**src/rtl/md_bus_share.sv**
```systemverilog
// Shared-bus owner sequencer: round-robin arbitration of N sources onto one
// bidirectional bus with turnaround gaps, hold limit, contention flag and test override.
module md_bus_share #(
  parameter int W        = 16,
  parameter int N        = 4,
  parameter int TURN     = 1,
  parameter int HOLD_MAX = 64,
  localparam int OW      = (N > 2) ? $clog2(N) : 1
) (
  input  logic            MCLK,
  input  logic            SRES,
  input  logic [N-1:0]    REQ,
  input  logic [N*W-1:0]  SRC_o,
  input  logic [W-1:0]    BUS_i,
  input  logic            TEST_EN,
  input  logic [OW-1:0]   TEST_OWN,
  input  logic            CLR,
  output logic [W-1:0]    BUS_o,
  output logic            BUS_d,
  output logic [N-1:0]    GNT,
  output logic [OW-1:0]   OWNER,
  output logic            TIMEOUT,
  output logic            CONT
);

  localparam int HW = (HOLD_MAX > 0) ? $clog2(HOLD_MAX + 1) : 1;
  localparam int GW = (TURN > 1) ? $clog2(TURN) : 1;

  typedef enum logic [1:0] {S_IDLE, S_GAP, S_OWN} state_t;

  state_t          state, state_nxt;
  logic [OW-1:0]   owner, owner_nxt;
  logic [OW-1:0]   ptr, ptr_nxt;
  logic [N-1:0]    gnt, gnt_nxt;
  logic            bus_d, bus_d_nxt;
  logic [HW-1:0]   hold_cnt, hold_nxt;
  logic [GW-1:0]   gap_cnt, gap_nxt;
  logic            first_own, first_nxt;
  logic            tmode, tmode_nxt;
  logic            timeout, timeout_nxt;
  logic            cont, cont_nxt;

  logic [W-1:0]    src_w [N];
  logic [OW:0]     pick;
  logic            arb_hit;
  logic [OW-1:0]   arb_idx;
  logic            others_pending;
  logic            hold_sat;
  logic            preempt;
  logic            own_end;

  // First set request strictly after base, wrapping modulo N; MSB flags a hit.
  function automatic logic [OW:0] rr_pick(input logic [N-1:0] req, input logic [OW-1:0] base);
    logic [OW:0] r;
    r = '0;
    for (int i = N; i >= 1; i--) begin
      int j;
      j = (int'(base) + i) % N;
      if (req[OW'(j)]) r = {1'b1, OW'(j)};
    end
    return r;
  endfunction

  for (genvar g = 0; g < N; g++) begin : g_src
    assign src_w[g] = SRC_o[g*W +: W];
  end

  assign BUS_o   = bus_d ? '0 : src_w[owner];
  assign BUS_d   = bus_d;
  assign GNT     = gnt;
  assign OWNER   = owner;
  assign TIMEOUT = timeout;
  assign CONT    = cont;

  always_comb begin
    pick    = rr_pick(REQ, ptr);
    arb_hit = TEST_EN ? (int'(TEST_OWN) < N) : pick[OW];
    arb_idx = TEST_EN ? TEST_OWN : pick[OW-1:0];
  end

  // The limit only bites when someone else is waiting; otherwise the count saturates.
  assign others_pending = |(REQ & ~gnt);
  assign hold_sat       = (HOLD_MAX == 0) || (hold_cnt == HW'(HOLD_MAX));
  assign preempt        = !tmode && (HOLD_MAX != 0) && (hold_cnt == HW'(HOLD_MAX)) && others_pending;
  assign own_end        = tmode ? (!TEST_EN || (TEST_OWN != owner))
                                : (!REQ[owner] || TEST_EN || preempt);

  always_ff @(posedge MCLK or negedge SRES) begin
    if (!SRES) begin
      state     <= S_IDLE;
      owner     <= '0;
      ptr       <= '0;
      gnt       <= '0;
      bus_d     <= 1'b1;
      hold_cnt  <= '0;
      gap_cnt   <= '0;
      first_own <= 1'b0;
      tmode     <= 1'b0;
      timeout   <= 1'b0;
      cont      <= 1'b0;
    end else begin
      state     <= state_nxt;
      owner     <= owner_nxt;
      ptr       <= ptr_nxt;
      gnt       <= gnt_nxt;
      bus_d     <= bus_d_nxt;
      hold_cnt  <= hold_nxt;
      gap_cnt   <= gap_nxt;
      first_own <= first_nxt;
      tmode     <= tmode_nxt;
      timeout   <= timeout_nxt;
      cont      <= cont_nxt;
    end
  end

  always_comb begin
    state_nxt   = state;
    owner_nxt   = owner;
    ptr_nxt     = ptr;
    gnt_nxt     = gnt;
    bus_d_nxt   = bus_d;
    hold_nxt    = hold_cnt;
    gap_nxt     = gap_cnt;
    first_nxt   = first_own;
    tmode_nxt   = tmode;
    timeout_nxt = 1'b0;
    cont_nxt    = cont & ~CLR;
    case (state)
      S_IDLE: begin
        if (arb_hit) begin
          state_nxt = S_OWN;
          owner_nxt = arb_idx;
          gnt_nxt   = N'(1) << arb_idx;
          bus_d_nxt = 1'b0;
          hold_nxt  = '0;
          first_nxt = 1'b1;
          tmode_nxt = TEST_EN;
          if (!TEST_EN) ptr_nxt = arb_idx;
        end
      end
      S_OWN: begin
        // Read-back on the first owned cycle is still settling, so it is not judged.
        if (!first_own && (BUS_i != BUS_o)) cont_nxt = 1'b1;
        if (own_end) begin
          state_nxt   = (TURN == 0) ? S_IDLE : S_GAP;
          gnt_nxt     = '0;
          bus_d_nxt   = 1'b1;
          gap_nxt     = '0;
          timeout_nxt = preempt;
        end else begin
          first_nxt = 1'b0;
          if (!hold_sat) hold_nxt = hold_cnt + HW'(1);
        end
      end
      S_GAP: begin
        if (gap_cnt == GW'(TURN - 1)) state_nxt = S_IDLE;
        else gap_nxt = gap_cnt + GW'(1);
      end
      default: state_nxt = S_IDLE;
    endcase
  end

endmodule

```
**config.mk**
```make
export PLATFORM = asap7
export DESIGN_NAME = md_bus_share
export DESIGN_NICKNAME = d
export VERILOG_FILES = /design/src/rtl/md_bus_share.sv
export SDC_FILE = /design/constraint.sdc
export NUM_CORES = 1
export LEC_CHECK = 0
export ABC_AREA = 1
export BUFFER_PORTS_ARGS = -buffer_cell BUFx4_ASAP7_75t_R
export CAP_MARGIN = 10
export CORE_ASPECT_RATIO = 1.1
export CORE_MARGIN = 1.5
export CORE_UTILIZATION = 40
export CORNER = BC
export CTS_CLUSTER_DIAMETER = 50
export DETAILED_ROUTE_END_ITERATION = 6
export PLACE_DENSITY = 0.67
export SYNTH_ARGS = -nofsm -noshare
export SYNTH_HDL_FRONTEND = slang
export SYNTH_SLANG_ARGS = --single-unit
```
**constraint.sdc**
```tcl
# times in ps, capacitances in fF
create_clock -name MCLK -period 622 [get_ports MCLK]
set_input_delay 124.4 -clock MCLK [delete_from_list [all_inputs] [get_ports MCLK]]
set_output_delay 124.4 -clock MCLK [all_outputs]
set_load 2 [all_outputs]
```
==> flow_summary.yaml, run 1 <==
outcome:
  status: "finished, final reports clean"
finish:
  syn_to_final_growth_pct: 33.9
  share_of_final_layout_standard_cells_stronger_than_drive_strength_1_pct: 35.0
  finalCoreUtilization_pct: 55.1
  multi_input_comb_area_sq_um: 28.0
  filler_cell_count: 556
  fin_nets: 568
  instances_no_fill: 553
  antenna-diode-count: 0
  seq_area_sq_um: 8.34
timing:
  final_hold_viol_count: 0
  timing.max_slew.rel_slack_pct: 39.2
  final.period_utilization_pct: 66.4
  rsz0062_at_grt: "false"
  total_negative_slack_ps: 0
  worst_pin_slew_ps: 195
  final.min_clock_period_ps: 413
  finalSetupViolCount: 0
  finalClockSkew_ps: 2.85
  layout_setup_ws_ps: 209
  maxSlewViolCount: 0
  maxClockFrequency_ghz: 2.42
synth:
  synth_sequential_area_ratio_pct: 20.8
  synth_most_common_cell: "NOR2x1_ASAP7_75t_R"
  postSynthAreaPerCell_sq_um: 0.114
  post-synth-top-area-cell: "DFFASRHQNx1_ASAP7_75t_R"
  syn-cell-area_sq_um: 40.1
  postSynthRegisterBits: 22
  netlist_instances: 351
  ffs_w_async_s_r_synth_pct: 100
  synth.cells.most_frequent: "82 x NOR2x1_ASAP7_75t_R, 68 x OAI21x1_ASAP7_75t_R, 48 x NAND2x1_ASAP7_75t_R"
  post_synth_main_area_contributors: "DFFASRHQNx1_ASAP7_75t_R 21%, OAI21x1_ASAP7_75t_R 20%, NOR2x1_ASAP7_75t_R 18%"
  yosysWarnings: 1
  synth_ff_type: "DFFASRHQNx1_ASAP7_75t_R"
  netlist.area_leader.share_pct: 20.8
  count_of_different_cell_masters_after_synthesis: 28
pwr:
  leakagePower_nw: 30.4
  overall_power_consumption_w: 0.000710
  power.density_mw_per_mm2: 13200
  vdd_drop_max_uv: 3540
placed_design:
  dpl.cell_count: 549
  detailed_place_hpwl_um: 845
  routabilityCongestion: 0.513
  post-place-ws_ps: 254
  port_buffers: 114
cts:
  cts.sink_count: 22
  cts-resized-gates: 0
  cts_root_buffer: "BUFx2_ASAP7_75t_R"
  tritoncts.num_buffers: 3
  clock_tree.htree_level_count: 1
  cts_max_path_buffers: 2
  cts.clk_slew.worst_paths_ps: 28
  cts_setup_buffers: 0
  clk-insertion-delay-late_ps: 35
  tritoncts: "built"
  cts-hold-fix-buffers: 0
global_routing:
  first_global_vias: 3236
  global_route.overflow_total: 0
  largest_net_degree_at_the_start_of_global_routing: 36
  wire_length_of_the_first_global_routing_pass_um: 1610
  grtUsageTotal_pct: 7.23
setup_path:
  worstPathCellList: "INVx5 > OAI21x1 > NOR2x1 > OAI21x1 > INVx1 > BUFx4"
  worst_ep_required_time_ps: 498
  crit_path_start: "OWNER[1]$_DFFE_PN0P_"
  end_kind: "primary output"
  r2r_start: "OWNER[1]$_DFFE_PN0P_"
  r2r-end: "hold_cnt[5]$_DFFE_PN0P_"
  worstPathArrival_ps: 289
  path_common_cell: "OAI21x1_ASAP7_75t_R"
  slowest_stage: "DFFASRHQNx1_ASAP7_75t_R"
  worstSetupStartpointType: "register"
  cpLargestDelayFamily: "flip-flops"
  biggest_fanout_along_the_worst_timing_path: 19
  reg2reg_slack_ps: 299
  r2r_cells: 8
  critical_path_depth: 6
  critical-path-max-stage-delay_ps: 118
  path_class: "register to primary output"
  cp.buffers_inverters: 3
worst_hold_path:
  hold_path_end: "first_own$_DFFE_PN0P_"
  holdCritStartpoint: "first_own$_DFFE_PN0P_"
  whs_path_depth: 1
  hp-class: "register to register"
drt:
  route.detailed.wl_per_inst_um: 1.83
  drt_drc_violations_left: 0
  detail_route.vias_per_cell: 5.90
  routed_via_count: 3262
  m3_wirelength_um: 432
  first_pass_iters: 2
  m4_routed_wl_um: 86
  first_iter_violations: 27
  postRouteWirelength_um: 1010
  route.layer.m2.wl_um: 438
  detail-route-antenna-nets: 0
die:
  die_x_um: 12.5
  ios: 115
  design.core.area_sq_um: 97.5
  chipHeight_um: 13.5
  rows: 38
  floorplan.die_area_sq_um: 169
  initial_core_util_pct: 41.1
run:
  max-cap-violations: 0
[layout by cell type (no fill, tap or decap), types with 2 or more instances in the layout]
cell type                count
DFFASRHQNx1_ASAP7_75t_R     22
INVx1_ASAP7_75t_R           41
NAND2x1_ASAP7_75t_R         48
BUFx2_ASAP7_75t_R            3
OAI21x1_ASAP7_75t_R         68
INVx5_ASAP7_75t_R            2
AND3x1_ASAP7_75t_R           4
NOR2x1_ASAP7_75t_R          82
BUFx4_ASAP7_75t_R          114
AO21x1_ASAP7_75t_R           6
XNOR2x2_ASAP7_75t_R          2
AO22x1_ASAP7_75t_R           2
TIEHIx1_ASAP7_75t_R         22
AOI211x1_ASAP7_75t_R         2
XOR2x2_ASAP7_75t_R          19
OA21x2_ASAP7_75t_R           7
AOI21x1_ASAP7_75t_R          9
AND2x2_ASAP7_75t_R          13
[where the power goes]
group          switching (W)  internal (W)
Combinational       0.000299      0.000254
Sequential         0.0000517     0.0000752
Clock              0.0000167     0.0000138
[sequential cells by signal, indices dropped and copies added, names as in the netlist]
name,count
tmode,1
OWNER,2
ptr,2
GNT,4
first_own,1
BUS_d,1
CONT,1
TIMEOUT,1
state,2
hold_cnt,7
[how the worst max path moves through the flow]
stage / to / slack [ps]
after detailed placement: BUS_o[13] / 254
after CTS: BUS_o[13] / 211
after floorplan: BUS_o[12] / 333
after global placement: BUS_o[1] / 256
after global routing: BUS_o[11] / 196
final: BUS_o[6] / 209
[metal layers]
layer  share of wire, %  track usage [%]  vias to the layer above
M5                  5.5             2.30                        0
M1                    -                -                     1330
M4                  8.5             2.11                       45
M2                   43             17.8                     1711
M6                    0                0                        0
M7                    0                0                        -
M3                   43             13.1                      176
[stage by stage]
| step | area (sq um) | hold slack [ps] |
|---|---|---|
| 6_report | 53.7 | 38.3 |
| 5_1_grt | 53.7 | 39.4 |
| 4_1_cts | 53.7 | 38.8 |
| 3_5_place_dp | 53.3 | 38.5 |
| 3_3_place_gp | 53.3 | 38.1 |
| 2_1_floorplan | 41.0 | 36.7 |
[cells by family (layout without fill, tap and decap cells)]
| kind of cell | after synthesis | in the layout | synth area share, % |
|---|---|---|---|
| AOI/OAI and AO/OA | 95 | 95 | 27.3 |
| xor gates and xnor gates | 22 | 22 | 8.83 |
| buffers and inverters | 59 | 164 | 9.38 |
| DFF | 22 | 22 | 20.8 |
| other | 1 | 22 | 0.109 |
| and+or+nand+nor | 152 | 152 | 33.6 |
[worst register-to-register path, delay by kind of cell (launching register included)]
| family | cells | stage delay, ps |
|---|---|---|
| buffers and inverters | 1 | 52 |
| DFF | 1 | 124 |
| AOI/OAI and AO/OA | 5 | 90 |
| and+or+nand+nor | 2 | 44 |
[area by class of cell]
type | count | area share, %
Inverter | 45 | 3.96
Sequential cell | 22 | 15.5
Tie cell | 22 | 1.79
Tap cell | 76 | 4.12
Timing Repair Buffer | 115 | 21.8
Clock buffer | 4 | 0.733
Multi-Input combinational cell | 269 | 52.0
Note: power is estimated with default switching activity, not from simulation.
==> run 2, diff against run 1 <==
PLACE_DENSITY = 0.7   (was 0.67)
clock period = 380 ps   (was 622 ps; I/O delays follow)
==> run 2 against run 1 <==
Compared with the run above: via count increased by 0.18%; routed wire length decreased by 3.4%; clock-buffer cell count unchanged; setup slack got worse by 140 ps; cell count increased by 0.36%; critical path depth unchanged; combinational power increased by 66%; cell area increased by 0.33%; critical path type unchanged; largest power group unchanged.
==> flow_summary.yaml, run 2 (same netlist as run 1, synthesis figures left out) <==
global_routing:
  grtUsageTotal_pct: 6.91
  largest_net_degree_at_the_start_of_global_routing: 37
  wire_length_of_the_first_global_routing_pass_um: 1540
  global_route.overflow_total: 0
  first_global_vias: 3101
worst_hold_path:
  hp-class: "register to register"
  whs_path_depth: 1
pwr:
  switching_share_pct: 52.8
  power.share.sequential_pct: 15.3
  power_report.internal_total_w: 0.000539
  power.net_switching_w: 0.000603
  power.density_mw_per_mm2: 21200
  overall_power_consumption_w: 0.00114
  leakagePower_nw: 30.5
  clockPowerShare_pct: 4.4
  pwr-share-comb_pct: 80.3
  vdd_drop_max_uv: 5860
drt:
  routed_via_count: 3268
  first_pass_iters: 4
  detail-route-antenna-nets: 0
  first_iter_violations: 43
  postRouteWirelength_um: 980
  route.detailed.wl_per_inst_um: 1.77
  detail_route.vias_per_cell: 5.89
  drt_drc_violations_left: 0
placed_design:
  place_area_sq_um: 53.5
  port_buffers: 114
  detailed_place_hpwl_um: 826
  post-place-ws_ps: 110
  routabilityCongestion: 0.513
setup_path:
  worst_ep_required_time_ps: 304
  biggest_fanout_along_the_worst_timing_path: 36
  end_kind: "primary output"
  worstPathArrival_ps: 235
  reg2reg_slack_ps: 107
  path_class: "register to primary output"
  r2r_cells: 8
  worstSetupStartpointType: "register"
cts:
  cts.clk_slew.worst_paths_ps: 29
  cts.sink_count: 22
  cts_max_path_buffers: 2
  tritoncts.num_buffers: 3
  tritoncts: "built"
  cts_root_buffer: "BUFx2_ASAP7_75t_R"
  cts_setup_buffers: 0
  cts-resized-gates: 0
  clock_tree.htree_level_count: 1
  clk-insertion-delay-late_ps: 36
  cts-hold-fix-buffers: 0
timing:
  final.hold.worst_slack_ps: 38.4
  timing.max_slew.rel_slack_pct: 63.7
  finalSetupViolCount: 0
  final_hold_viol_count: 0
  worst_pin_slew_ps: 116
  finalClockSkew_ps: 3.32
  total_negative_slack_ps: 0
  maxSlewViolCount: 0
  final.min_clock_period_ps: 311
  final.period_utilization_pct: 81.9
  maxClockFrequency_ghz: 3.21
  rsz0062_at_grt: "false"
  layout_setup_ws_ps: 68.7
run:
  max-cap-violations: 0
finish:
  syn_to_final_growth_pct: 34.4
  finish.instance_area_sq_um: 53.9
  mostFrequentLayoutCells: "114 x BUFx4_ASAP7_75t_R, 82 x NOR2x1_ASAP7_75t_R, 68 x OAI21x1_ASAP7_75t_R"
  antenna-diode-count: 0
  fin_nets: 570
  top_reg_by_flops: "hold_cnt"
  filler_cell_count: 591
  layout.cells.most_common: "BUFx4_ASAP7_75t_R"
  share_of_final_layout_standard_cells_stronger_than_drive_strength_1_pct: 35.3
  largest_register_ff_count: 7
outcome:
  status: "finished, final reports clean"
die:
  ios: 115
  die_x_um: 12.5
  design.core.area_sq_um: 97.5
  chipHeight_um: 13.5
  rows: 38
  floorplan.die_area_sq_um: 169
  initial_core_util_pct: 41.1
==> run 2: cell count changes in the layout (fill, tap and decap cells not counted) <==
cell               before  now
BUFx3_ASAP7_75t_R       1    3
==> run 2: path summary, 6_finish.rpt <==
kind,start,end
max in group asynchronous,SRES,BUS_d$_DFFE_PN1P_
min in group asynchronous,SRES,GNT[2]$_DFFE_PN0P_
hold / removal,first_own$_DFFE_PN0P_,first_own$_DFFE_PN0P_
setup reg to reg,OWNER[0]$_DFFE_PN0P_,hold_cnt[2]$_DFFE_PN0P_
setup / recovery,OWNER[0]$_DFFE_PN0P_,BUS_o[15]
hold reg to reg,first_own$_DFFE_PN0P_,first_own$_DFFE_PN0P_
==> run 2: per-stage QoR <==
stage          cells  utilization, %
2_1_floorplan    372               -
3_3_place_gp     551            54.9
3_5_place_dp     551            54.9
4_1_cts          555            55.3
5_1_grt          555            55.3
6_report         555            55.3
==> run 2: metal layers <==
metal	track usage (%)	vias to the layer above	wire [um]
M5	2.38	0	54
M4	1.58	43	77
M6	0	0	0
M7	0	-	0
M3	12.2	181	410
M2	17.6	1710	438
M1	-	1334	-
==> run 2: area by class of cell <==
type	instances	area, sq um	share of cell area (%)
clock buffer	4	0.394	0.730
inverter	45	2.13	3.95
multi-input combinational	269	28.0	51.9
sequential	22	8.34	15.5
tap	76	2.22	4.11
tie	22	0.962	1.79
timing repair buffer	117	11.9	22.1
==> run 2: power by group through the flow <==
stage,clock [W],sequential (W),combinational (W)
3_3_place_gp,0,0.000177,0.000916
3_5_place_dp,0,0.000178,0.000922
2_1_floorplan,0,0.000150,0.000794
5_1_grt,0.0000522,0.000179,0.000963
4_1_cts,0.0000503,0.000175,0.000924
6_report,0.0000502,0.000175,0.000917
==> run 2: worst max-delay path, stage by stage, from the launching register on <==
cell	delay, ps
DFFASRHQNx1_ASAP7_75t_R	57
BUFx3_ASAP7_75t_R	53
OAI21x1_ASAP7_75t_R	25
NOR2x1_ASAP7_75t_R	12
OAI21x1_ASAP7_75t_R	13
INVx1_ASAP7_75t_R	7
BUFx4_ASAP7_75t_R	20
